This design was run with a modified .lib file in place of the original IHP SG13G2 PDK's. Gate delays, capacitances and power were changed (see the excerpt below), so these are not the results of the original IHP SG13G2. The PDK's .lef, .gds and wire RC files are unchanged.

==> src/rtl/plc_list_loader_if.sv <==
// Host command channel and PLC list port of the list loader, grouped with
// modports for the loader (slave) and its environment (master).
interface plc_list_loader_if #(
    parameter int unsigned LIST_DEPTH = 16
);
    localparam int unsigned LC_W = $clog2(LIST_DEPTH + 1);

    logic            cmd_valid;
    logic            cmd_ready;
    logic [7:0]      cmd_addr;
    logic [3:0]      cmd_way;
    logic [63:0]     cmd_data;
    logic            clear_list;
    logic            add_to_list;
    logic [7:0]      addr_out;
    logic [3:0]      way_out;
    logic            write_enable;
    logic [63:0]     data;
    logic            plc_error_found;
    logic            list_full;
    logic [LC_W-1:0] loaded_count;
    logic            error_sticky;
    logic [7:0]      error_count;

    modport slave (
        input  cmd_valid, cmd_addr, cmd_way, cmd_data, clear_list, plc_error_found,
        output cmd_ready, add_to_list, addr_out, way_out, write_enable, data,
               list_full, loaded_count, error_sticky, error_count
    );

    modport master (
        output cmd_valid, cmd_addr, cmd_way, cmd_data, clear_list, plc_error_found,
        input  cmd_ready, add_to_list, addr_out, way_out, write_enable, data,
               list_full, loaded_count, error_sticky, error_count
    );
endinterface

==> src/rtl/plc_list_loader.sv <==
// Buffers host list entries in a small FIFO and replays each one to the PLC
// as an announce strobe followed by a write strobe, with error bookkeeping.
module plc_list_loader #(
    parameter int unsigned FIFO_DEPTH = 4,
    parameter int unsigned LIST_DEPTH = 16
) (
    input logic               clk,
    input logic               rst,
    plc_list_loader_if.slave  bus
);
    localparam int unsigned PTR_W = (FIFO_DEPTH > 1) ? $clog2(FIFO_DEPTH) : 1;
    localparam int unsigned CNT_W = $clog2(FIFO_DEPTH + 1);
    localparam int unsigned LC_W  = $clog2(LIST_DEPTH + 1);

    typedef enum logic [1:0] {
        IDLE     = 2'd0,
        ANNOUNCE = 2'd1,
        WRITE    = 2'd2,
        GAP      = 2'd3
    } state_e;

    state_e            state_q, state_d;
    logic [7:0]        fifo_addr_q [FIFO_DEPTH];
    logic [3:0]        fifo_way_q  [FIFO_DEPTH];
    logic [63:0]       fifo_data_q [FIFO_DEPTH];
    logic [PTR_W-1:0]  wr_ptr_q, rd_ptr_q;
    logic [CNT_W-1:0]  count_q, count_d;
    logic              ready_c, push_c, pop_c;
    logic              add_q, add_d, we_q, we_d;
    logic [7:0]        addr_q;
    logic [3:0]        way_q;
    logic [63:0]       data_q;
    logic [LC_W-1:0]   loaded_q, loaded_d;
    logic              full_q, full_d;
    logic              sticky_q;
    logic [7:0]        errc_q;

    // Ready looks only at stored occupancy; a same-cycle pop frees nothing.
    assign ready_c = ~rst & (count_q < CNT_W'(FIFO_DEPTH));
    assign push_c  = bus.cmd_valid & ready_c;

    // Sequencer next state, strobe and counter next values.
    always_comb begin
        state_d  = state_q;
        pop_c    = 1'b0;
        loaded_d = loaded_q;
        case (state_q)
            IDLE, GAP: begin
                if ((count_q != '0) && !full_q) begin
                    pop_c   = 1'b1;
                    state_d = ANNOUNCE;
                end else begin
                    state_d = IDLE;
                end
            end
            ANNOUNCE: state_d = WRITE;
            WRITE:    state_d = GAP;
            default:  state_d = IDLE;
        endcase
        add_d = (state_d == ANNOUNCE);
        we_d  = (state_d == WRITE);
        if (bus.clear_list) begin
            loaded_d = '0;
        end else if ((state_q == WRITE) && (loaded_q < LC_W'(LIST_DEPTH))) begin
            loaded_d = loaded_q + LC_W'(1);
        end
        full_d  = (loaded_d == LC_W'(LIST_DEPTH));
        count_d = count_q + CNT_W'(push_c) - CNT_W'(pop_c);
    end

    // Entry storage carries no reset; only written slots are ever read.
    always_ff @(posedge clk) begin
        if (push_c) begin
            fifo_addr_q[wr_ptr_q] <= bus.cmd_addr;
            fifo_way_q[wr_ptr_q]  <= bus.cmd_way;
            fifo_data_q[wr_ptr_q] <= bus.cmd_data;
        end
    end

    always_ff @(posedge clk) begin
        if (rst) begin
            state_q  <= IDLE;
            wr_ptr_q <= '0;
            rd_ptr_q <= '0;
            count_q  <= '0;
            add_q    <= 1'b0;
            we_q     <= 1'b0;
            addr_q   <= '0;
            way_q    <= '0;
            data_q   <= '0;
            loaded_q <= '0;
            full_q   <= 1'b0;
            sticky_q <= 1'b0;
            errc_q   <= '0;
        end else begin
            state_q  <= state_d;
            count_q  <= count_d;
            add_q    <= add_d;
            we_q     <= we_d;
            loaded_q <= loaded_d;
            full_q   <= full_d;
            if (push_c) begin
                wr_ptr_q <= wr_ptr_q + PTR_W'(1);
            end
            if (pop_c) begin
                rd_ptr_q <= rd_ptr_q + PTR_W'(1);
                addr_q   <= fifo_addr_q[rd_ptr_q];
                way_q    <= fifo_way_q[rd_ptr_q];
                data_q   <= fifo_data_q[rd_ptr_q];
            end
            if (bus.plc_error_found) begin
                sticky_q <= 1'b1;
                if (errc_q != 8'hFF) begin
                    errc_q <= errc_q + 8'd1;
                end
            end
        end
    end

    assign bus.cmd_ready    = ready_c;
    assign bus.add_to_list  = add_q;
    assign bus.write_enable = we_q;
    assign bus.addr_out     = addr_q;
    assign bus.way_out      = way_q;
    assign bus.data         = data_q;
    assign bus.loaded_count = loaded_q;
    assign bus.list_full    = full_q;
    assign bus.error_sticky = sticky_q;
    assign bus.error_count  = errc_q;
endmodule

==> src/flat_wrapper.sv <==
// flat-port wrapper written by rule: the top's interface ports become plain ports
module plc_list_loader_flat 
#(
    parameter int unsigned FIFO_DEPTH = 4,
    parameter int unsigned LIST_DEPTH = 16
)
  (clk, rst, bus_cmd_valid, bus_cmd_addr, bus_cmd_way, bus_cmd_data, bus_clear_list, bus_plc_error_found, bus_cmd_ready, bus_add_to_list, bus_addr_out, bus_way_out, bus_write_enable, bus_data, bus_list_full, bus_loaded_count, bus_error_sticky, bus_error_count);
  plc_list_loader_if #(.LIST_DEPTH(LIST_DEPTH)) bus_i ();
  input logic clk;
  input logic rst;
  input wire logic [$bits(bus_i.cmd_valid)-1:0] bus_cmd_valid;
  input wire logic [$bits(bus_i.cmd_addr)-1:0] bus_cmd_addr;
  input wire logic [$bits(bus_i.cmd_way)-1:0] bus_cmd_way;
  input wire logic [$bits(bus_i.cmd_data)-1:0] bus_cmd_data;
  input wire logic [$bits(bus_i.clear_list)-1:0] bus_clear_list;
  input wire logic [$bits(bus_i.plc_error_found)-1:0] bus_plc_error_found;
  output wire logic [$bits(bus_i.cmd_ready)-1:0] bus_cmd_ready;
  output wire logic [$bits(bus_i.add_to_list)-1:0] bus_add_to_list;
  output wire logic [$bits(bus_i.addr_out)-1:0] bus_addr_out;
  output wire logic [$bits(bus_i.way_out)-1:0] bus_way_out;
  output wire logic [$bits(bus_i.write_enable)-1:0] bus_write_enable;
  output wire logic [$bits(bus_i.data)-1:0] bus_data;
  output wire logic [$bits(bus_i.list_full)-1:0] bus_list_full;
  output wire logic [$bits(bus_i.loaded_count)-1:0] bus_loaded_count;
  output wire logic [$bits(bus_i.error_sticky)-1:0] bus_error_sticky;
  output wire logic [$bits(bus_i.error_count)-1:0] bus_error_count;
  assign bus_i.cmd_valid = bus_cmd_valid;
  assign bus_i.cmd_addr = bus_cmd_addr;
  assign bus_i.cmd_way = bus_cmd_way;
  assign bus_i.cmd_data = bus_cmd_data;
  assign bus_i.clear_list = bus_clear_list;
  assign bus_i.plc_error_found = bus_plc_error_found;
  assign bus_cmd_ready = bus_i.cmd_ready;
  assign bus_add_to_list = bus_i.add_to_list;
  assign bus_addr_out = bus_i.addr_out;
  assign bus_way_out = bus_i.way_out;
  assign bus_write_enable = bus_i.write_enable;
  assign bus_data = bus_i.data;
  assign bus_list_full = bus_i.list_full;
  assign bus_loaded_count = bus_i.loaded_count;
  assign bus_error_sticky = bus_i.error_sticky;
  assign bus_error_count = bus_i.error_count;
  plc_list_loader #(.FIFO_DEPTH(FIFO_DEPTH), .LIST_DEPTH(LIST_DEPTH)) u_core (.clk(clk), .rst(rst), .bus(bus_i));
endmodule
==> config.mk <==
export PLATFORM = ihp-sg13g2
export DESIGN_NAME = plc_list_loader_flat
export DESIGN_NICKNAME = d
export VERILOG_FILES = /design/src/rtl/plc_list_loader_if.sv /design/src/rtl/plc_list_loader.sv /design/src/flat_wrapper.sv
export SDC_FILE = /design/constraint.sdc
export NUM_CORES = 1
export LEC_CHECK = 0
export BUFFER_PORTS_ARGS = -buffer_cell sg13g2_buf_2
export CAP_MARGIN = 20
export CELL_PAD_IN_SITES_DETAIL_PLACEMENT = 1
export CELL_PAD_IN_SITES_GLOBAL_PLACEMENT = 2
export CORE_ASPECT_RATIO = 1.4
export CORE_MARGIN = 30
export CORE_UTILIZATION = 44
export CTS_CLUSTER_DIAMETER = 80
export DETAILED_ROUTE_END_ITERATION = 10
export LIB_FILES = /design/modified/sg13g2_stdcell_typ_1p20V_25C.lib
export PLACE_DENSITY = 0.89
export SETUP_SLACK_MARGIN = 0.2
export SLEW_MARGIN = 10
export SYNTH_ARGS = -nofsm -noshare
export SYNTH_HDL_FRONTEND = slang
export SYNTH_SLANG_ARGS = --single-unit
==> constraint.sdc <==
create_clock -name clk -period 1.7 [get_ports clk]
set_input_delay 0.17 -clock clk [delete_from_list [all_inputs] [get_ports clk]]
set_output_delay 0.17 -clock clk [all_outputs]
set_load 0.02 [all_outputs]
==> ihp-sg13g2_excerpts/config.mk <==
# From ihp-sg13g2/config.mk (excerpt)
# The design's config.mk overrides what is set with ?=.
export DONT_USE_CELLS += \
sg13g2_lgcp_1 \
sg13g2_sighold \
sg13g2_slgcp_1 \
sg13g2_dfrbp_2
export MIN_ROUTING_LAYER    ?= Metal2
export MAX_ROUTING_LAYER    ?= Metal5
==> ihp-sg13g2_excerpts/tech.lef <==
# From ihp-sg13g2/lef/sg13g2_tech.lef (excerpt)
LAYER Metal2
  TYPE ROUTING ;
  DIRECTION VERTICAL ;
  PITCH 0.48 ;
  WIDTH 0.20 ;
END Metal2
LAYER Metal3
  TYPE ROUTING ;
  DIRECTION HORIZONTAL ;
  PITCH 0.42 ;
  WIDTH 0.20 ;
END Metal3
LAYER Metal4
  TYPE ROUTING ;
  DIRECTION VERTICAL ;
  PITCH 0.48 ;
  WIDTH 0.20 ;
END Metal4
LAYER Metal5
  TYPE ROUTING ;
  DIRECTION HORIZONTAL ;
  PITCH 0.42 ;
  WIDTH 0.20 ;
END Metal5
# From ihp-sg13g2/lef/sg13g2_stdcell.lef (excerpt)
SITE CoreSite
  CLASS CORE ;
  SIZE 0.48 BY 3.78 ;
END CoreSite
==> ihp-sg13g2_excerpts/setRC.tcl <==
# From ihp-sg13g2/setRC.tcl (excerpt)
# kohm/um and pF/um, for estimates until the routed wires are extracted.
set_layer_rc -layer Metal2 -resistance 2.53519E-03 -capacitance 1.69121E-04
set_layer_rc -layer Metal3 -resistance 1.54329E-03 -capacitance 1.82832E-04
set_layer_rc -layer Metal4 -resistance 6.31424E-04 -capacitance 1.66454E-04
set_layer_rc -layer Metal5 -resistance 6.84051E-04 -capacitance 8.57431E-05
set_wire_rc -signal -resistance 2.07259E-03 -capacitance 1.73072E-04
set_wire_rc -clock -resistance 2.48603E-03 -capacitance 1.44812E-04
==> ihp-sg13g2_excerpts/modified/cells.lib <==
/* modified .lib (not the original values) */
/* An excerpt, not the whole library; the values are the modified ones that the flow read. Cells:
   for some kinds of gate, the type with the most total area after synthesis of run 1. It also
   covers part of the worst setup path after layout of run 1. Some of that path's arcs have their
   delay table, with only the index points near the path's slews and loads. Where several tables fit
   an arc's edges, the slowest sets its delay; tables that set no delay on this path are left out.
   The other tables are samples, cut to their first index points. Everything else is left out. */
/* /design/modified/sg13g2_stdcell_typ_1p20V_25C.lib (modified) */
library (sg13g2_stdcell_typ_1p20V_25C) {
  delay_model : table_lookup;
  capacitive_load_unit (1,pf);
  leakage_power_unit : "1pW";
  time_unit : "1ns";
  voltage_unit : "1V";
  input_threshold_pct_fall : 50;
  input_threshold_pct_rise : 50;
  nom_voltage : 1.2;
  output_threshold_pct_fall : 50;
  output_threshold_pct_rise : 50;
  slew_lower_threshold_pct_fall : 20;
  slew_lower_threshold_pct_rise : 20;
  slew_upper_threshold_pct_fall : 80;
  slew_upper_threshold_pct_rise : 80;
  power_lut_template (POWER_7x7ds1) {
    variable_1 : input_transition_time;
    variable_2 : total_output_net_capacitance;
  }
  lu_table_template (TIMING_DELAY_7x7ds1) {
    variable_1 : input_net_transition;
    variable_2 : total_output_net_capacitance;
  }
  power_lut_template (passive_POWER_7x1ds1) {
    variable_1 : input_transition_time;
  }
  cell (sg13g2_a21oi_1) {
    area : 9.072;
    cell_leakage_power : 224.375;
    pin (Y) {
      direction : "output";
      function : "!((A1*A2)+B1)";
      timing () {
        related_pin : "A1";
        timing_sense : negative_unate;
        timing_type : combinational;
        cell_rise (TIMING_DELAY_7x7ds1) {
          index_1 ("0.0186, 0.0966");
          index_2 ("0.001, 0.0234, 0.039");
          values ( \
            "0.0384664, 0.146536, 0.220364", \
            "0.0595712, 0.173153, 0.247328" \
          );
        }
      }
    }
    pin (A1) {
      direction : "input";
      capacitance : 0.00334545;
      rise_capacitance : 0.00331437;
      fall_capacitance : 0.00337653;
    }
    pin (A2) {
      direction : "input";
      capacitance : 0.00338493;
      rise_capacitance : 0.00343636;
      fall_capacitance : 0.00333351;
    }
    pin (B1) {
      direction : "input";
      capacitance : 0.0031949;
      rise_capacitance : 0.00327317;
      fall_capacitance : 0.00311665;
    }
  }
  cell (sg13g2_and4_1) {
    area : 14.5152;
    cell_leakage_power : 164.062;
    pin (X) {
      direction : "output";
      function : "(A*B*C*D)";
      timing () {
        related_pin : "A";
        timing_sense : positive_unate;
        timing_type : combinational;
        cell_rise (TIMING_DELAY_7x7ds1) {
          index_1 ("0.0186, 0.0966");
          index_2 ("0.001, 0.0234, 0.039");
          values ( \
            "0.0841994, 0.145521, 0.179241", \
            "0.106456, 0.168286, 0.201946" \
          );
        }
      }
    }
    pin (A) {
      direction : "input";
      capacitance : 0.00251196;
      rise_capacitance : 0.00249778;
      fall_capacitance : 0.00252613;
    }
    pin (B) {
      direction : "input";
      capacitance : 0.00264554;
      rise_capacitance : 0.00268208;
      fall_capacitance : 0.00260899;
    }
    pin (C) {
      direction : "input";
      capacitance : 0.00264066;
      rise_capacitance : 0.00268707;
      fall_capacitance : 0.00259425;
    }
    pin (D) {
      direction : "input";
      capacitance : 0.0026491;
      rise_capacitance : 0.00270551;
      fall_capacitance : 0.00259268;
    }
  }
  cell (sg13g2_buf_8) {
    area : 23.5872;
    cell_leakage_power : 1101.38;
    pin (X) {
      direction : "output";
      function : "A";
      timing () {
        related_pin : "A";
        timing_sense : positive_unate;
        timing_type : combinational;
        cell_fall (TIMING_DELAY_7x7ds1) {
          index_1 ("0.0186, 0.0966, 0.174");
          index_2 ("0.001, 0.1872, 0.312");
          values ( \
            "0.0888875, 0.181303, 0.231666", \
            "0.141279, 0.235401, 0.285848", \
            "0.176161, 0.273334, 0.323802" \
          );
        }
      }
    }
    pin (A) {
      direction : "input";
      capacitance : 0.00805183;
      rise_capacitance : 0.00818632;
      fall_capacitance : 0.00791736;
    }
  }
  cell (sg13g2_dfrbpq_1) {
    area : 48.9888;
    cell_leakage_power : 1087.4;
    pin (Q) {
      direction : "output";
      function : "IQ";
      timing () {
        related_pin : "CLK";
        timing_sense : non_unate;
        timing_type : rising_edge;
        cell_fall (TIMING_DELAY_7x7ds1) {
          index_1 ("0.0186, 0.0966");
          index_2 ("0.0234, 0.039");
          values ( \
            "0.156838, 0.182798", \
            "0.18514, 0.211202" \
          );
        }
      }
    }
    pin (CLK) {
      direction : "input";
      capacitance : 0.00321283;
      rise_capacitance : 0.00344445;
      fall_capacitance : 0.00294261;
      internal_power () {
        rise_power (passive_POWER_7x1ds1) {
          index_1 ("0.0186, 0.0966, 0.174");
          values ( \
            "0.00817463, 0.00788877, 0.00790831" \
          );
        }
      }
    }
    pin (D) {
      direction : "input";
      capacitance : 0.00164676;
      rise_capacitance : 0.00163505;
      fall_capacitance : 0.00165848;
    }
    pin (RESET_B) {
      direction : "input";
      capacitance : 0.00590053;
      rise_capacitance : 0.00591204;
      fall_capacitance : 0.00589092;
    }
    ff (IQ,IQN) {
      clear : "RESET_B'";
      clocked_on : "CLK";
      next_state : "D";
    }
  }
  cell (sg13g2_inv_1) {
    area : 5.4432;
    cell_leakage_power : 116.556;
    pin (Y) {
      direction : "output";
      function : "!(A)";
      timing () {
        related_pin : "A";
        timing_sense : negative_unate;
        timing_type : combinational;
        cell_rise (TIMING_DELAY_7x7ds1) {
          index_1 ("0.0186, 0.0966");
          index_2 ("0.001, 0.0234");
          values ( \
            "0.0191252, 0.0789541", \
            "0.0370451, 0.118462" \
          );
        }
      }
    }
    pin (A) {
      direction : "input";
      capacitance : 0.00361299;
      rise_capacitance : 0.00367819;
      fall_capacitance : 0.00354779;
    }
  }
  cell (sg13g2_mux2_1) {
    area : 18.144;
    cell_leakage_power : 300.534;
    pin (X) {
      direction : "output";
      function : "(!S*A0)+(S*A1)";
      timing () {
        related_pin : "S";
        timing_sense : negative_unate;
        timing_type : combinational;
        when : "(A0 * !A1)";
        cell_rise (TIMING_DELAY_7x7ds1) {
          index_1 ("0.0186, 0.0966");
          index_2 ("0.001, 0.0234");
          values ( \
            "0.165254, 0.26427", \
            "0.212874, 0.312039" \
          );
        }
      }
      internal_power () {
        related_pin : "S";
        rise_power (POWER_7x7ds1) {
          index_1 ("0.0186, 0.0966, 0.174");
          index_2 ("0.001, 0.0234");
          values ( \
            "0.00698911, 0.00728217", \
            "0.00691878, 0.00719698", \
            "0.00689476, 0.00711844" \
          );
        }
      }
    }
    pin (A0) {
      direction : "input";
      capacitance : 0.00294738;
      rise_capacitance : 0.00299239;
      fall_capacitance : 0.00290236;
    }
    pin (A1) {
      direction : "input";
      capacitance : 0.00305769;
      rise_capacitance : 0.00310251;
      fall_capacitance : 0.00301286;
    }
    pin (S) {
      direction : "input";
      capacitance : 0.00535333;
      rise_capacitance : 0.00540239;
      fall_capacitance : 0.00530427;
    }
  }
  cell (sg13g2_nand2_1) {
    area : 7.2576;
    cell_leakage_power : 112.931;
    pin (Y) {
      direction : "output";
      function : "!(A*B)";
      internal_power () {
        related_pin : "B";
        rise_power (POWER_7x7ds1) {
          index_1 ("0.0186, 0.0966, 0.174");
          index_2 ("0.001, 0.0234, 0.039");
          values ( \
            "0.00115089, 0.00123794, 0.00122338", \
            "0.00106088, 0.00115762, 0.00116069", \
            "0.00112952, 0.00112124, 0.00114313" \
          );
        }
      }
    }
    pin (A) {
      direction : "input";
      capacitance : 0.00398258;
      rise_capacitance : 0.00404014;
      fall_capacitance : 0.00392502;
    }
    pin (B) {
      direction : "input";
      capacitance : 0.00410981;
      rise_capacitance : 0.00427252;
      fall_capacitance : 0.00394708;
    }
  }
  cell (sg13g2_nand2b_2) {
    area : 14.5152;
    pin (Y) {
      direction : "output";
      function : "!(!A_N*B)";
      timing () {
        related_pin : "A_N";
        timing_sense : positive_unate;
        timing_type : combinational;
        cell_fall (TIMING_DELAY_7x7ds1) {
          index_1 ("0.0186, 0.0966");
          index_2 ("0.001, 0.0468");
          values ( \
            "0.109478, 0.244703", \
            "0.159103, 0.29462" \
          );
        }
      }
    }
    pin (A_N) {
      direction : "input";
      capacitance : 0.00303556;
      rise_capacitance : 0.00308028;
      fall_capacitance : 0.00299085;
    }
    pin (B) {
      direction : "input";
      capacitance : 0.00774961;
      rise_capacitance : 0.00787756;
      fall_capacitance : 0.00762166;
    }
  }
  cell (sg13g2_nor2_1) {
    area : 7.2576;
    cell_leakage_power : 164.189;
    pin (Y) {
      direction : "output";
      function : "!(A+B)";
      timing () {
        related_pin : "A";
        timing_sense : negative_unate;
        timing_type : combinational;
        cell_rise (TIMING_DELAY_7x7ds1) {
          index_1 ("0.0186, 0.0966, 0.174");
          index_2 ("0.001, 0.0234");
          values ( \
            "0.0343973, 0.141792", \
            "0.0538007, 0.167313", \
            "0.0643438, 0.189581" \
          );
        }
      }
    }
    pin (A) {
      direction : "input";
      capacitance : 0.00301027;
      rise_capacitance : 0.00298206;
      fall_capacitance : 0.00303849;
    }
    pin (B) {
      direction : "input";
      capacitance : 0.00288987;
      rise_capacitance : 0.00296284;
      fall_capacitance : 0.00281689;
    }
  }
  cell (sg13g2_o21ai_1) {
    area : 9.072;
    cell_leakage_power : 217.821;
    pin (Y) {
      direction : "output";
      function : "!((A1+A2)*B1)";
      timing () {
        related_pin : "A1";
        timing_sense : negative_unate;
        timing_type : combinational;
        cell_rise (TIMING_DELAY_7x7ds1) {
          index_1 ("0.0186, 0.0966");
          index_2 ("0.001, 0.0234");
          values ( \
            "0.0528048, 0.176665", \
            "0.0753252, 0.202265" \
          );
        }
      }
    }
    pin (A1) {
      direction : "input";
      capacitance : 0.00300068;
      rise_capacitance : 0.00308312;
      fall_capacitance : 0.00291824;
    }
    pin (A2) {
      direction : "input";
      capacitance : 0.00297313;
      rise_capacitance : 0.00313951;
      fall_capacitance : 0.00280676;
    }
    pin (B1) {
      direction : "input";
      capacitance : 0.00285657;
      rise_capacitance : 0.00293666;
      fall_capacitance : 0.00277648;
    }
  }
  cell (sg13g2_or3_1) {
    area : 12.7008;
    cell_leakage_power : 247.504;
    pin (X) {
      direction : "output";
      function : "(A+B+C)";
    }
    pin (A) {
      direction : "input";
      capacitance : 0.00277583;
      rise_capacitance : 0.00278715;
      fall_capacitance : 0.00276452;
    }
    pin (B) {
      direction : "input";
      capacitance : 0.00270456;
      rise_capacitance : 0.00274389;
      fall_capacitance : 0.00266524;
    }
    pin (C) {
      direction : "input";
      capacitance : 0.0025713;
      rise_capacitance : 0.00267435;
      fall_capacitance : 0.00246825;
    }
  }
  cell (sg13g2_or4_1) {
    area : 14.5152;
    pin (X) {
      direction : "output";
      function : "(A+B+C+D)";
      timing () {
        related_pin : "D";
        timing_sense : positive_unate;
        timing_type : combinational;
        cell_fall (TIMING_DELAY_7x7ds1) {
          index_1 ("0.0966, 0.174");
          index_2 ("0.001, 0.0234, 0.039");
          values ( \
            "0.216549, 0.329748, 0.383718", \
            "0.247712, 0.36143, 0.415797" \
          );
        }
      }
    }
    pin (A) {
      direction : "input";
      capacitance : 0.002769;
      rise_capacitance : 0.00278309;
      fall_capacitance : 0.00275491;
    }
    pin (B) {
      direction : "input";
      capacitance : 0.00267195;
      rise_capacitance : 0.00270951;
      fall_capacitance : 0.0026344;
    }
    pin (C) {
      direction : "input";
      capacitance : 0.0026369;
      rise_capacitance : 0.00269145;
      fall_capacitance : 0.00258236;
    }
    pin (D) {
      direction : "input";
      capacitance : 0.00254905;
      rise_capacitance : 0.00266063;
      fall_capacitance : 0.00243747;
    }
  }
  cell (sg13g2_tiehi) {
    area : 7.2576;
    cell_leakage_power : 104.519;
    pin (L_HI) {
      direction : "output";
      function : "1";
    }
  }
  cell (sg13g2_xnor2_1) {
    area : 14.5152;
    cell_leakage_power : 307.732;
    pin (Y) {
      direction : "output";
      function : "!(A^B)";
      timing () {
        related_pin : "A";
        timing_sense : non_unate;
        timing_type : combinational;
        cell_rise (TIMING_DELAY_7x7ds1) {
          index_1 ("0.0186, 0.0966, 0.174");
          index_2 ("0.001, 0.0234");
          values ( \
            "0.0440608, 0.150996", \
            "0.0663696, 0.177052", \
            "0.0802282, 0.199557" \
          );
        }
      }
    }
    pin (A) {
      direction : "input";
      capacitance : 0.00668993;
      rise_capacitance : 0.00672943;
      fall_capacitance : 0.00665043;
    }
    pin (B) {
      direction : "input";
      capacitance : 0.00605509;
      rise_capacitance : 0.00608044;
      fall_capacitance : 0.00602974;
    }
  }
}
Results with the modified .lib:
The excerpt's cells in the synthesized netlist of run 1:

Cells by type
* dfrbpq_1: count 406, area of all instances 19889.5 um^2
* mux2_1: count 307, area of all instances 5570.2 um^2
* nand2_1: count 158, area of all instances 1146.7 um^2
* a21oi_1: count 87, area of all instances 789.3 um^2
* buf_8: count 21, area of all instances 495.3 um^2
* nor2_1: count 24, area of all instances 174.2 um^2
* xnor2_1: count 7, area of all instances 101.6 um^2
* inv_1: count 7, area of all instances 38.1 um^2
* o21ai_1: count 4, area of all instances 36.3 um^2
* and4_1: count 2, area of all instances 29.0 um^2
* or3_1: count 2, area of all instances 25.4 um^2
* or4_1: count 1, area of all instances 14.5 um^2
* tiehi: count 1, area of all instances 7.3 um^2
* types not in the excerpt (16): count 192, area of all instances 4026.1 um^2
* total: count 1219, area of all instances 32343.5 um^2

Cell delays on the worst setup path of the routed design of run 1:

Extracted parasitics: loads include the wires, and delays are computed at the effective capacitance, not at the whole load.

* kind: flip-flop to flip-flop
* launch clock arrival: 0.4194 ns

Arcs
* dfrbpq_1: arc CLK -> Q, edge in and out rise -> fall, wire delay to the input 0.0000 ns, slew at the input 0.0362 ns, fanout 6, load 0.0307 pF, arc delay 0.1752 ns, output arrival 0.5946 ns
* nand2b_2: arc A_N -> Y, edge in and out fall -> fall, wire delay to the input 0.0003 ns, slew at the input 0.0746 ns, fanout 5, load 0.0315 pF, arc delay 0.2348 ns, output arrival 0.8297 ns
* or4_1: arc D -> X, edge in and out fall -> fall, wire delay to the input 0.0009 ns, slew at the input 0.1407 ns, fanout 3, load 0.0298 pF, arc delay 0.3698 ns, output arrival 1.2003 ns
* buf_8: arc A -> X, edge in and out fall -> fall, wire delay to the input 0.0005 ns, slew at the input 0.1598 ns, fanout 7, load 0.0804 pF, arc delay 0.2088 ns, output arrival 1.4096 ns
* buf_8: arc A -> X, edge in and out fall -> fall, wire delay to the input 0.0024 ns, slew at the input 0.0691 ns, fanout 8, load 0.0659 pF, arc delay 0.1549 ns, output arrival 1.5670 ns
* mux2_1: arc S -> X, edge in and out fall -> rise, wire delay to the input 0.0012 ns, slew at the input 0.0564 ns, fanout 1, load 0.0068 pF, arc delay 0.2141 ns, output arrival 1.7822 ns

* arrival time: 1.7823 ns
* required time: 2.0297 ns
* slack: 0.2474 ns

Results with the modified .lib:
==> summary.txt, run 1 <==
Outcome
  – Outcome: finished, final reports clean

Timing
  – Final period util: 85.4%
  – Fmax: between 0.6 and 0.7 GHz
  – Least-Margin Pin Slew: 0.398 ns
  – Hold slack: about 0.048 ns
  – Pins Over Slew Limit: 0
  – Slew headroom: between 80% and 90%
  – Worst setup margin: 0.247 ns
  – Setup Viol. Count Final: 0
  – Final setup TNS: 0 ns
  – RSZ-0062 raised after global routing: false
  – Final hold vios: 0
  – Post-route minimum period: 1.45 ns
  – Max-fanout violation count: 0
  – Clock skew after layout: around 0.0097 ns

Job
  – Max_cap viols: 0

Power and ir drop
  – Pwr dens: 623 mW/mm2
  – Peak VDD IR: 7400 uV
  – LEAKAGE: around 3700 nW
  – Overall Power: 25.9 mW

Routing
  – WL/cell: between 30 and 40 um
  – Metal4 WL: between 200 and 250 um
  – Top Layer Used: Metal4
  – TritonRoute pass-1 iters: 4
  – Wl on Metal2: roughly 35,000 um
  – DR vias: 10.9k
  – Antenna Nets Post-Route: 0
  – Routed WL: ~62,000 um
  – DR vias/cell: about 5.5
  – DR WL Metal3: roughly 28,000 um
  – 1st-iter DRT viols: between 300 and 400
  – DRC violations left: 0

Final layout
  – # diodes: 0
  – Most frequent cells in the layout: tiehi (406), dfrbpq_1 (405), mux2_1 (307), buf_2 (212), nand2_1 (158)
  – Most common cell after layout, fill and taps aside: tiehi
  – Final net count: between 2k and 2.5k
  – Fill cells: a little over 4k
  – Synth-to-layout area growth: 28.7%
  – Layout cell share with drive strength beyond 1: between 10% and 20%
  – Post-route cell area: ~0.042 mm2
  – Fin cells: 1,971
  – Multi-input logic area: 0.0112 mm2
  – Seq. cell area: slightly below 0.02 mm2
  – Final core occ: 57.4%

Yosys
  – Post-synthesis compound-gate area fraction: 2.63%
  – Mux cell area share after synthesis: a little over a quarter
  – Top post-synthesis cells by area: dfrbpq_1 (61%), mux2_1 (17%), mux4_1 (9.0%)
  – Post-synthesis simple-gate area fraction: ~5.3%
  – Area leader, netlist: dfrbpq_1
  – Post-synthesis instance total: 1,219
  – Ys Warns: 1
  – Synth top area share: roughly 61%
  – Synth Area per Inst: around 27 um2
  – #FFs+latches synth: approximately 410
  – Largest family of logic cells by synthesized area: multiplexers
  – Cell area after synthesis: 0.0323 mm2
  – XOR/XNOR Fraction of Synth Area: 0.494%
  – Yosys cell types: 29
  – Register area share after synthesis: roughly three fifths

Critical path
  – R2R cell count: 5
  – Number of cells on the critical path: 5
  – WP data required: just over 2 ns
  – Crit path cell chain: nand2b_2 -> or4_1 -> buf_8 -> buf_8 -> mux2_1
  – Reg2Reg Setup Slack: 0.25 ns
  – Worst reg2reg path endpoint: u_core.fifo_addr_q[3][4]
  – Family with the most delay on the worst path: simple AND/OR/NAND/NOR gates
  – Startpoint types: flip-flop
  – Max stage delay on crit path: ~0.37 ns
  – Worst Path Arrival: around 1.8 ns
  – Cell mode on critical path: buf_8
  – Buffers & Inverters on Critical Path: 2
  – Slowest cell on crit path: or4_1
  – WS Path Type: flip-flop to flip-flop
  – Max Fanout on Critical Path: 8
  – CP endpoint kind: flip-flop
  – Worst reg2reg startpoint: u_core.count_q[2]

Floorplanning
  – Die Area: between 0.1 and 0.15 mm2
  – Row cnt: 84
  – Initial Util: 44.6%
  – Io pins: approximately 180
  – Tapcell Cnt: 0
  – Chip Height: around 380 um
  – Die width: between 200 and 300 um
  – Area of the core: 0.0725 mm2

Clock network
  – CTS tree: done
  – CTS root buffer: buf_16
  – Largest buffer count on any clock path: 3
  – Clock transition at the registers of the reported paths: roughly 0.040 ns
  – Htree depth: 3
  – Clock sink count: 406
  – Number of buffers created by CTS: 60
  – Worst-skew pair later-pin latency: about 0.43 ns

Place
  – Final HPWL from detailed placement: roughly 47,000 um
  – IO buf count: ~170
  – Placed insts: around 1.8k
  – Dpl ws: -0.00323 ns
  – Placed Instance Area: between 0.03 and 0.04 mm2
  – Final GP Congestion: between 0.5 and 0.6

Global route
  – First-pass GRT wire length: approximately 95,000 um
  – Global route total overflow: 0
  – Vias in the first global route: 12.5k
  – Largest net degree at the start of global routing: 9
  – Global-route usage over all layers: 7.37%
  – Antenna violations before repair: 0

Worst hold path
  – HP Class: primary input to flip-flop
  – Hold EP: u_core.fifo_data_q[0][14]
  – Worst Hold Depth: 2
  – Hold path start: bus_cmd_data[14]
logic make-up (layout without fill, tap and decap cells):
logic type,after synthesis,count (layout)
xor gates and xnor gates,11,11
AOI/OAI and AO/OA,93,93
buffers and inverters,103,450
muxes,383,383
other,1,406
and+or+nand+nor,222,222
DFF,406,406
metal layers:
layer	GRT usage, %	up-vias
Metal1	-	5873
Metal2	18.5	4959
Metal3	11.7	31
Metal4	0	0
Metal5	0	-
flip-flops by register name (all words and copies together), names as in the netlist:
| register | cells |
|---|---|
| u_core.bus.error_sticky | 1 |
| u_core.bus.add_to_list | 1 |
| u_core.fifo_way_q | 16 |
| u_core.wr_ptr_q | 2 |
| u_core.bus.data | 64 |
| u_core.state_q | 2 |
| u_core.fifo_addr_q | 32 |
| u_core.bus.error_count | 8 |
| u_core.bus.way_out | 4 |
| u_core.count_q | 3 |
| u_core.bus.addr_out | 8 |
| u_core.bus.loaded_count | 5 |
| u_core.bus.list_full | 1 |
| u_core.rd_ptr_q | 2 |
| u_core.bus.write_enable | 1 |
| u_core.fifo_data_q | 256 |
layout make-up:
type / instances / area share (%)
tie: 406 / 7.08
clock inverter: 1 / 0.0174
multi-input combinational: 709 / 27.0
timing repair buffer: 377 / 10.9
clock buffer: 65 / 7.08
inverter: 7 / 0.0915
sequential: 406 / 47.8
worst reg2reg max path, stage by stage (launching register included):
cell	delay, ns
dfrbpq_1	0.18
nand2b_2	0.24
or4_1	0.37
buf_8	0.21
buf_8	0.16
mux2_1	0.22
synthesized netlist by cell type, drive strengths merged:
cell type	instances
nor3	9
nor2b	5
or2	1
a22oi	1
tiehi	1
nor2	24
nand3	2
a21o	1
nand3b	1
nand2	158
mux2	307
a21oi	87
o21ai	4
mux4	76
nor4	6
xnor2	7
dfrbpq	406
and2	3
buf	96
and4	2
nand4	3
or3	2
inv	7
nand2b	5
xor2	4
or4	1
how the worst max path moves through the flow:
stage | slack, ns | from | to
6_report | 0.25 | u_core.count_q[2] | u_core.fifo_addr_q[3][4]
5_1_grt | 0.19 | u_core.count_q[2] | u_core.fifo_data_q[3][38]
4_1_cts | 0.17 | u_core.count_q[2] | u_core.fifo_data_q[3][30]
3_5_place_dp | -0.003 | u_core.state_q[1] | u_core.bus.data[27]
3_3_place_gp | 0.05 | u_core.state_q[1] | u_core.bus.data[25]
2_1_floorplan | 0.35 | u_core.count_q[2] | u_core.fifo_addr_q[3][0]
what timing repair did:
| action | CTS | global route |
|---|---|---|
| pin swaps | 0 | 1 |
| setup endpoints to repair | 151 | 217 |
| hold endpoints to repair | 135 | 1 |
| setup buffers | 1 | 8 |
| hold buffers | 50 | 1 |
| cloned | 0 | 0 |
| resized for setup | 21 | 17 |
power breakdown:
part | internal (mW) | total, mW | switching [mW]
clock network | 4.21 | 7.15 | 2.94
registers | 12.4 | 13.5 | 1.10
logic | 2.52 | 5.31 | 2.79
(Power assumes the default switching activity.)
==> run 2, diff against run 1 <==
--- a/config.mk
+++ b/config.mk
@@ -16,6 +16,7 @@
 export DETAILED_ROUTE_END_ITERATION = 10
 export LIB_FILES = /design/modified/sg13g2_stdcell_typ_1p20V_25C.lib
 export PLACE_DENSITY = 0.89
+export RECOVER_POWER = 25
 export SETUP_SLACK_MARGIN = 0.2
 export SLEW_MARGIN = 10
 export SYNTH_ARGS = -nofsm -noshare
Results with the modified .lib:
==> run 2 against run 1 <==
Effect of this change: critical path depth unchanged; sequential share of layout area increased by 0.20 points; fmax decreased by 2.6%; non-clock buffer count unchanged; register-to-register slack got worse by 0.04 ns; global-route usage unchanged; clock skew decreased by 0.0012 ns; core utilization decreased by 0.25 points; die area unchanged; via count decreased by 0.35%; largest power group unchanged.
==> summary.txt, run 2 (synthesis gave the netlist of run 1 again) <==
Routing
  – WL/cell: 31.6 um (-0.10%)
  – 1st-iter DRT viols: 349 (-2.0%)
  – DR vias: 10.8k (-0.35%)
  – DRC violations left: 0 (unchanged)
  – DR vias/cell: 5.49 (-0.35%)
  – Routed WL: 62,300 um (-0.10%)
  – TritonRoute pass-1 iters: 4 (unchanged)
  – Antenna Nets Post-Route: 0 (unchanged)

Critical path
  – Worst Path Arrival: 1.82 ns (+0.04 ns)
  – CP endpoint kind: flip-flop
  – Startpoint types: flip-flop
  – Worst reg2reg path endpoint: u_core.fifo_data_q[0][17]
  – Max Fanout on Critical Path: 7 (-1)
  – Reg2Reg Setup Slack: 0.21 ns (-0.04 ns)
  – Worst reg2reg startpoint: u_core.count_q[2]
  – WP data required: 2.03 ns (about the same)
  – WS Path Type: flip-flop to flip-flop
  – Critical Path End: u_core.fifo_data_q[0][17]
  – R2R cell count: 5 (unchanged)
  – CP Launch Point: u_core.count_q[2]

Final layout
  – Seq. cell area: 0.0199 mm2 (unchanged)
  – Largest register FFs: 256 (unchanged)
  – Post-route cell area: 0.0415 mm2 (-0.43%)
  – Most frequent cells in the layout: tiehi (406), dfrbpq_1 (405), mux2_1 (307), nand2_1 (158), buf_1 (151)
  – Synth-to-layout area growth: 28.2%
  – Fin cells: 1,971 (unchanged)
  – Final net count: 2,048 (unchanged)
  – # diodes: 0 (unchanged)
  – Layout cell share with drive strength beyond 1: 12.6% (-5.0 points)
  – Largest reg by FF count: u_core.fifo_data_q
  – Final core occ: 57.2% (-0.25 points)
  – Multi-input logic area: 0.0112 mm2 (unchanged)
  – Most common cell after layout, fill and taps aside: tiehi
  – Fill cells: 4,190 (+0.92%)

Power and ir drop
  – Internal Power: 19.0 mW (-0.49%)
  – Clk pwr share: 27.7% (about the same)
  – Overall Power: 25.8 mW (-0.39%)
  – Peak VDD IR: 7410 uV (+0.14%)
  – Share of power burned in registers: 52.2% (+0.2 points)
  – Sw frac: 26.4% (+0.073 points)
  – LEAKAGE: 3720 nW (about the same)
  – Pwr dens: 623 mW/mm2 (about the same)
  – Comb power frac: 20.2% (-0.3 points)
  – P_sw: 6.82 mW (-0.11%)

Clock network
  – CTS root buffer: buf_16
  – CTS tree: done
  – Clock transition at the registers of the reported paths: 0.04 ns (about the same)
  – Largest buffer count on any clock path: 3 (unchanged)
  – Worst-skew pair later-pin latency: 0.43 ns (about the same)
  – Htree depth: 3 (unchanged)
  – Clock sink count: 406 (unchanged)
  – Number of buffers created by CTS: 60 (unchanged)

Timing
  – Setup Viol. Count Final: 0 (unchanged)
  – Slew headroom: 84.2% (about the same)
  – Fmax: 0.671 GHz (-2.6%)
  – Hold slack: 0.0481 ns (-0.0000650 ns)
  – Least-Margin Pin Slew: 0.397 ns (-0.00146 ns)
  – Max-fanout violation count: 0 (unchanged)
  – Final hold vios: 0 (unchanged)
  – Clock skew after layout: 0.00849 ns (-0.00120 ns)
  – Final period util: 87.7% (+2.3 points)
  – RSZ-0062 raised after global routing: false
  – Pins Over Slew Limit: 0 (unchanged)
  – Post-route minimum period: 1.49 ns (+0.0386 ns)

Global route
  – Global-route usage over all layers: 7.37% (unchanged)
  – Vias in the first global route: 12.5k (unchanged)
  – First-pass GRT wire length: 94,600 um (unchanged)
  – Antenna violations before repair: 0 (unchanged)
  – Largest net degree at the start of global routing: 9 (unchanged)
  – Global route total overflow: 0 (unchanged)

Outcome
  – Outcome: finished, final reports clean

Floorplanning
  – Chip Height: 381 um (unchanged)
  – Initial Util: 44.6% (unchanged)
  – Tapcell Cnt: 0 (unchanged)
  – Die Area: 0.110 mm2 (unchanged)
  – Row cnt: 84 (unchanged)
  – Die width: 289 um (unchanged)
  – Area of the core: 0.0725 mm2 (unchanged)
  – Io pins: 175 (unchanged)

Place
  – Final HPWL from detailed placement: 47,200 um (unchanged)
  – Placed Instance Area: 0.0376 mm2 (unchanged)
  – IO buf count: 174 (unchanged)
  – Placed insts: 1,845 (unchanged)
  – Final GP Congestion: 0.531 (unchanged)

Job
  – Max_cap viols: 0 (unchanged)

Worst hold path
  – HP Class: primary input to flip-flop
run 2: worst min-delay path by stage:
stage / from / endpoint / slack, ns / cells after the start
after floorplan: u_core.wr_ptr_q[1] / u_core.wr_ptr_q[1] / 0.24 / 2
after global routing: bus_cmd_data[53] / u_core.fifo_data_q[1][53] / 0.002 / 2
after global placement: u_core.bus.error_sticky / u_core.bus.error_sticky / 0.23 / 2
after detailed placement: u_core.bus.error_sticky / u_core.bus.error_sticky / 0.23 / 2
after CTS: bus_cmd_data[50] / u_core.fifo_data_q[0][50] / 0.0008 / 2
final: bus_cmd_data[14] / u_core.fifo_data_q[0][14] / 0.05 / 2
run 2: final cells by class:
class	instances	area share (%)
Sequential cell	406	48.0
Inverter	7	0.0919
Clock buffer	65	7.11
Clock inverter	1	0.0175
Tie cell	406	7.11
Timing Repair Buffer	377	10.6
Multi-Input combinational cell	709	27.1
run 2: power groups by stage:
stage / registers, mW / clock network [mW] / logic [mW]
global placement: 13.5 / 0 / 5.08
detailed placement: 13.6 / 0 / 5.20
CTS: 13.5 / 7.24 / 5.36
floorplan: 13.5 / 0 / 3.28
finish: 13.5 / 7.16 / 5.21
global route: 13.7 / 7.55 / 5.77
run 2: routing by layer:
metal	global-route usage, %	share of wire [%]	wire, um
Metal4	0	0.42	260
Metal2	18.5	55	34600
Metal3	11.7	44	27500
Metal5	0	0	0
run 2: stage by stage:
stage	setup slack (ns)	setup TNS, ns
4_1_cts	0.174	0
6_report	0.209	0
2_1_floorplan	0.348	0
3_5_place_dp	-0.00323	-0.00323
5_1_grt	0.119	0
3_3_place_gp	0.0486	0
run 2: critical path, stage by stage, from the launching register on:
cell and delay [ns]:
dfrbpq_1 0.17, nand2b_2 0.23, nor4_2 0.10, buf_1 0.32, buf_2 0.30, mux2_1 0.27
run 2: what timing repair did:
action / in CTS / in global routing
hold buffers: 50 / 1
setup buffers: 1 / 8
pin swaps: 0 / 1
resized for setup: 21 / 17
endpoints found under the hold margin: 135 / 1
setup endpoints to repair: 151 / 217
==> run 3, diff against run 2 <==
--- a/config.mk
+++ b/config.mk
@@ -17,6 +17,7 @@
 export LIB_FILES = /design/modified/sg13g2_stdcell_typ_1p20V_25C.lib
 export PLACE_DENSITY = 0.89
 export RECOVER_POWER = 25
+export REMOVE_ABC_BUFFERS = 1
 export SETUP_SLACK_MARGIN = 0.2
 export SLEW_MARGIN = 10
 export SYNTH_ARGS = -nofsm -noshare
Results with the modified .lib:
==> run 3 against run 2 <==
Effect of this change: design area grew 0.77%; critical path depth grew 1; non-clock buffer count grew 11; highest routed layer unchanged; sequential power is essentially flat; worst setup slack lost 0.014 ns; die area is the same.
==> summary.txt, run 3 (synthesis gave the netlist of run 1 again) <==
Global route
  – Metal2 usage: 18.9% (+0.47 points)
  – Global-route usage over all layers: 7.44% (+0.066 points)
  – Antenna violations before repair: 0 (unchanged)
  – Metal3 Usage GRT: 11.6% (-0.18 points)
  – Most crowded layer after global routing: Metal2
  – First-pass GRT wire length: 95,700 um (+1.1%)
  – Largest net degree at the start of global routing: 9 (unchanged)
  – Vias in the first global route: 12.5k (+0.032%)
  – Metal4 usage: 0.0584% (+0.058 points)
  – Global route total overflow: 0 (unchanged)

Floorplanning
  – Io pins: 175 (unchanged)
  – Die Area: 0.110 mm2 (unchanged)
  – Row cnt: 84 (unchanged)
  – Chip Height: 381 um (unchanged)
  – Tapcell Cnt: 0 (unchanged)
  – Area of the core: 0.0725 mm2 (unchanged)
  – Die width: 289 um (unchanged)
  – Initial Util: 44.6% (unchanged)

Critical path
  – CP endpoint kind: flip-flop
  – Crit path cell chain: nand2b_2 -> buf_1 -> nor4_2 -> buf_8 -> buf_4 -> mux2_1
  – Worst Path Arrival: 1.84 ns (+0.02 ns)
  – Family with the most delay on the worst path: buffers and inverters
  – Worst reg2reg startpoint: u_core.count_q[2]
  – WS Path Type: flip-flop to flip-flop
  – CP Launch Point: u_core.count_q[2]
  – Critical Path End: u_core.fifo_data_q[0][61]
  – WP data required: 2.03 ns (about the same)
  – Max stage delay on crit path: 0.26 ns (-0.06 ns)
  – Reg2Reg Setup Slack: 0.20 ns (about the same)
  – Buffers & Inverters on Critical Path: 3 (+1)
  – Worst reg2reg path endpoint: u_core.fifo_data_q[0][61]
  – Number of cells on the critical path: 6 (+1)
  – Slowest cell on crit path: buf_8
  – R2R cell count: 6 (+1)
  – Startpoint types: flip-flop
  – Max Fanout on Critical Path: 8 (+1)

Final layout
  – Multi-input logic area: 0.0112 mm2 (-0.15%)
  – # diodes: 0 (unchanged)
  – Layout cell share with drive strength beyond 1: 12.1% (-0.53 points)
  – Largest reg by FF count: u_core.fifo_data_q
  – Fill cells: 4,194 (+0.095%)
  – Synth-to-layout area growth: 29.2%
  – Seq. cell area: 0.0199 mm2 (about the same)
  – Most frequent cells in the layout: dfrbpq_1 (406), tiehi (406), mux2_1 (307), buf_1 (161), nand2_1 (157)
  – Fin cells: 1,983 (+0.61%)
  – Largest register FFs: 256 (unchanged)
  – Final net count: 2,059 (+0.54%)

Timing
  – Slew headroom: 84.1% (-0.088 points)
  – Final hold vios: 0 (unchanged)
  – Hold slack: 0.0470 ns (-0.00112 ns)
  – Clock skew after layout: 0.00803 ns (-0.000456 ns)
  – Fmax: 0.664 GHz (-0.91%)
  – Post-route minimum period: 1.50 ns (+0.0137 ns)
  – Max-fanout violation count: 0 (unchanged)
  – Final setup TNS: 0 ns (unchanged)
  – Setup Viol. Count Final: 0 (unchanged)
  – Least-Margin Pin Slew: 0.399 ns (+0.00220 ns)
  – Final period util: 88.5% (+0.81 points)
  – RSZ-0062 raised after global routing: true
  – Pins Over Slew Limit: 0 (unchanged)

Worst hold path
  – HP Class: primary input to flip-flop

Clock network
  – Clock sink count: 406 (unchanged)
  – CTS root buffer: buf_16
  – Clock transition at the registers of the reported paths: 0.04 ns (about the same)
  – Worst-skew pair later-pin latency: 0.43 ns (about the same)
  – Htree depth: 3 (unchanged)
  – CTS tree: done
  – Largest buffer count on any clock path: 3 (unchanged)
  – Number of buffers created by CTS: 60 (unchanged)

Routing
  – TritonRoute pass-1 iters: 4 (unchanged)
  – Antenna Nets Post-Route: 0 (unchanged)
  – DRC violations left: 0 (unchanged)
  – Routed WL: 62,900 um (+0.93%)
  – DR vias: 10.9k (+0.51%)
  – DR vias/cell: 5.49 (-0.10%)
  – WL/cell: 31.7 um (+0.32%)
  – 1st-iter DRT viols: 376 (+7.7%)

Power and ir drop
  – LEAKAGE: 3680 nW (-0.92%)
  – Pwr dens: 623 mW/mm2 (about the same)
  – Peak VDD IR: 9420 uV (+27%)

Place
  – Final HPWL from detailed placement: 47,400 um (+0.33%)
  – Final GP Congestion: 0.530 (about the same)
  – IO buf count: 174 (unchanged)
  – Placed insts: 1,848 (+0.16%)

Job
  – Max_cap viols: 0 (unchanged)

Outcome
  – Outcome: finished, final reports clean
[run 3: changes by cell type in the layout (fill, tap and decap cells not counted), moves of 4 or more]
cell | previous run | this run
buf_2 | 114 | 102
buf_8 | 52 | 48
buf_4 | 7 | 12
buf_1 | 151 | 161
dlygate4sd3_1 | 51 | 59
buf_16 | 67 | 73
[run 3: how the worst min path moves through the flow]
stage                            startpoint                   endpoint  slack, ns  depth (start not counted)
floorplan                               rst     u_core.bus.addr_out[0]       0.21                          1
detailed placement  u_core.bus.error_sticky    u_core.bus.error_sticky       0.24                          2
global placement    u_core.bus.error_sticky    u_core.bus.error_sticky       0.22                          2
global route               bus_cmd_data[45]  u_core.fifo_data_q[0][45]    0.00008                          2
finish                     bus_cmd_data[24]  u_core.fifo_data_q[0][24]       0.05                          2
CTS                        bus_cmd_data[11]  u_core.fifo_data_q[1][11]     0.0002                          2
[run 3: where the power goes]
| part | internal, mW | switching [mW] | total, mW |
|---|---|---|---|
| Sequential | 12.4 | 1.09 | 13.5 |
| Combinational | 2.55 | 2.81 | 5.36 |
| Clock | 4.24 | 2.96 | 7.20 |
| Total | 19.2 | 6.86 | 26.0 |
[run 3: per-layer routing]
| layer | routed length, um | vias to the layer above |
|---|---|---|
| Metal4 | 320 | 0 |
| Metal1 | - | 5890 |
| Metal3 | 27000 | 45 |
| Metal2 | 35500 | 4945 |
| Metal5 | 0 | - |
[run 3: worst reg2reg max path, delay by kind of cell (launching register included)]
| kind | cells | stage delay (ns) |
|---|---|---|
| buffers and inverters | 3 | 0.61 |
| flip-flops | 1 | 0.15 |
| multiplexers | 1 | 0.24 |
| AND/OR/NAND/NOR | 2 | 0.42 |
[run 3: what timing repair did]
action | 4_1_cts | 5_1_grt
setup buffers | 6 | 4
hold buffers | 51 | 8
resized for setup | 23 | 37
endpoints found under the hold margin | 131 | 18
endpoints found under the setup margin | 246 | 295
pin swaps | 1 | 1
[run 3: cell type report]
type                    instances  area share (%)
multi-input cells             709            26.9
inverters                       7          0.0912
clock buffers                  67            7.13
tie cells                     406            7.05
flip-flops and latches        406            47.6
repair buffers                388            11.2
[run 3: through the flow]
stage / instance area [um2] / worst slack (ns) / power (mW) / utilization [%]
4_1_cts: 41600 / 0.158 / 26.2 / 57.3
2_1_floorplan: 34100 / -3.76 / 17.4 / -
6_report: 41800 / 0.195 / 26.0 / 57.6
3_5_place_dp: 37500 / -0.458 / 18.9 / 51.7
3_3_place_gp: 37500 / 0.130 / 18.6 / 51.7
5_1_grt: 41800 / 0.0712 / 27.2 / 57.6
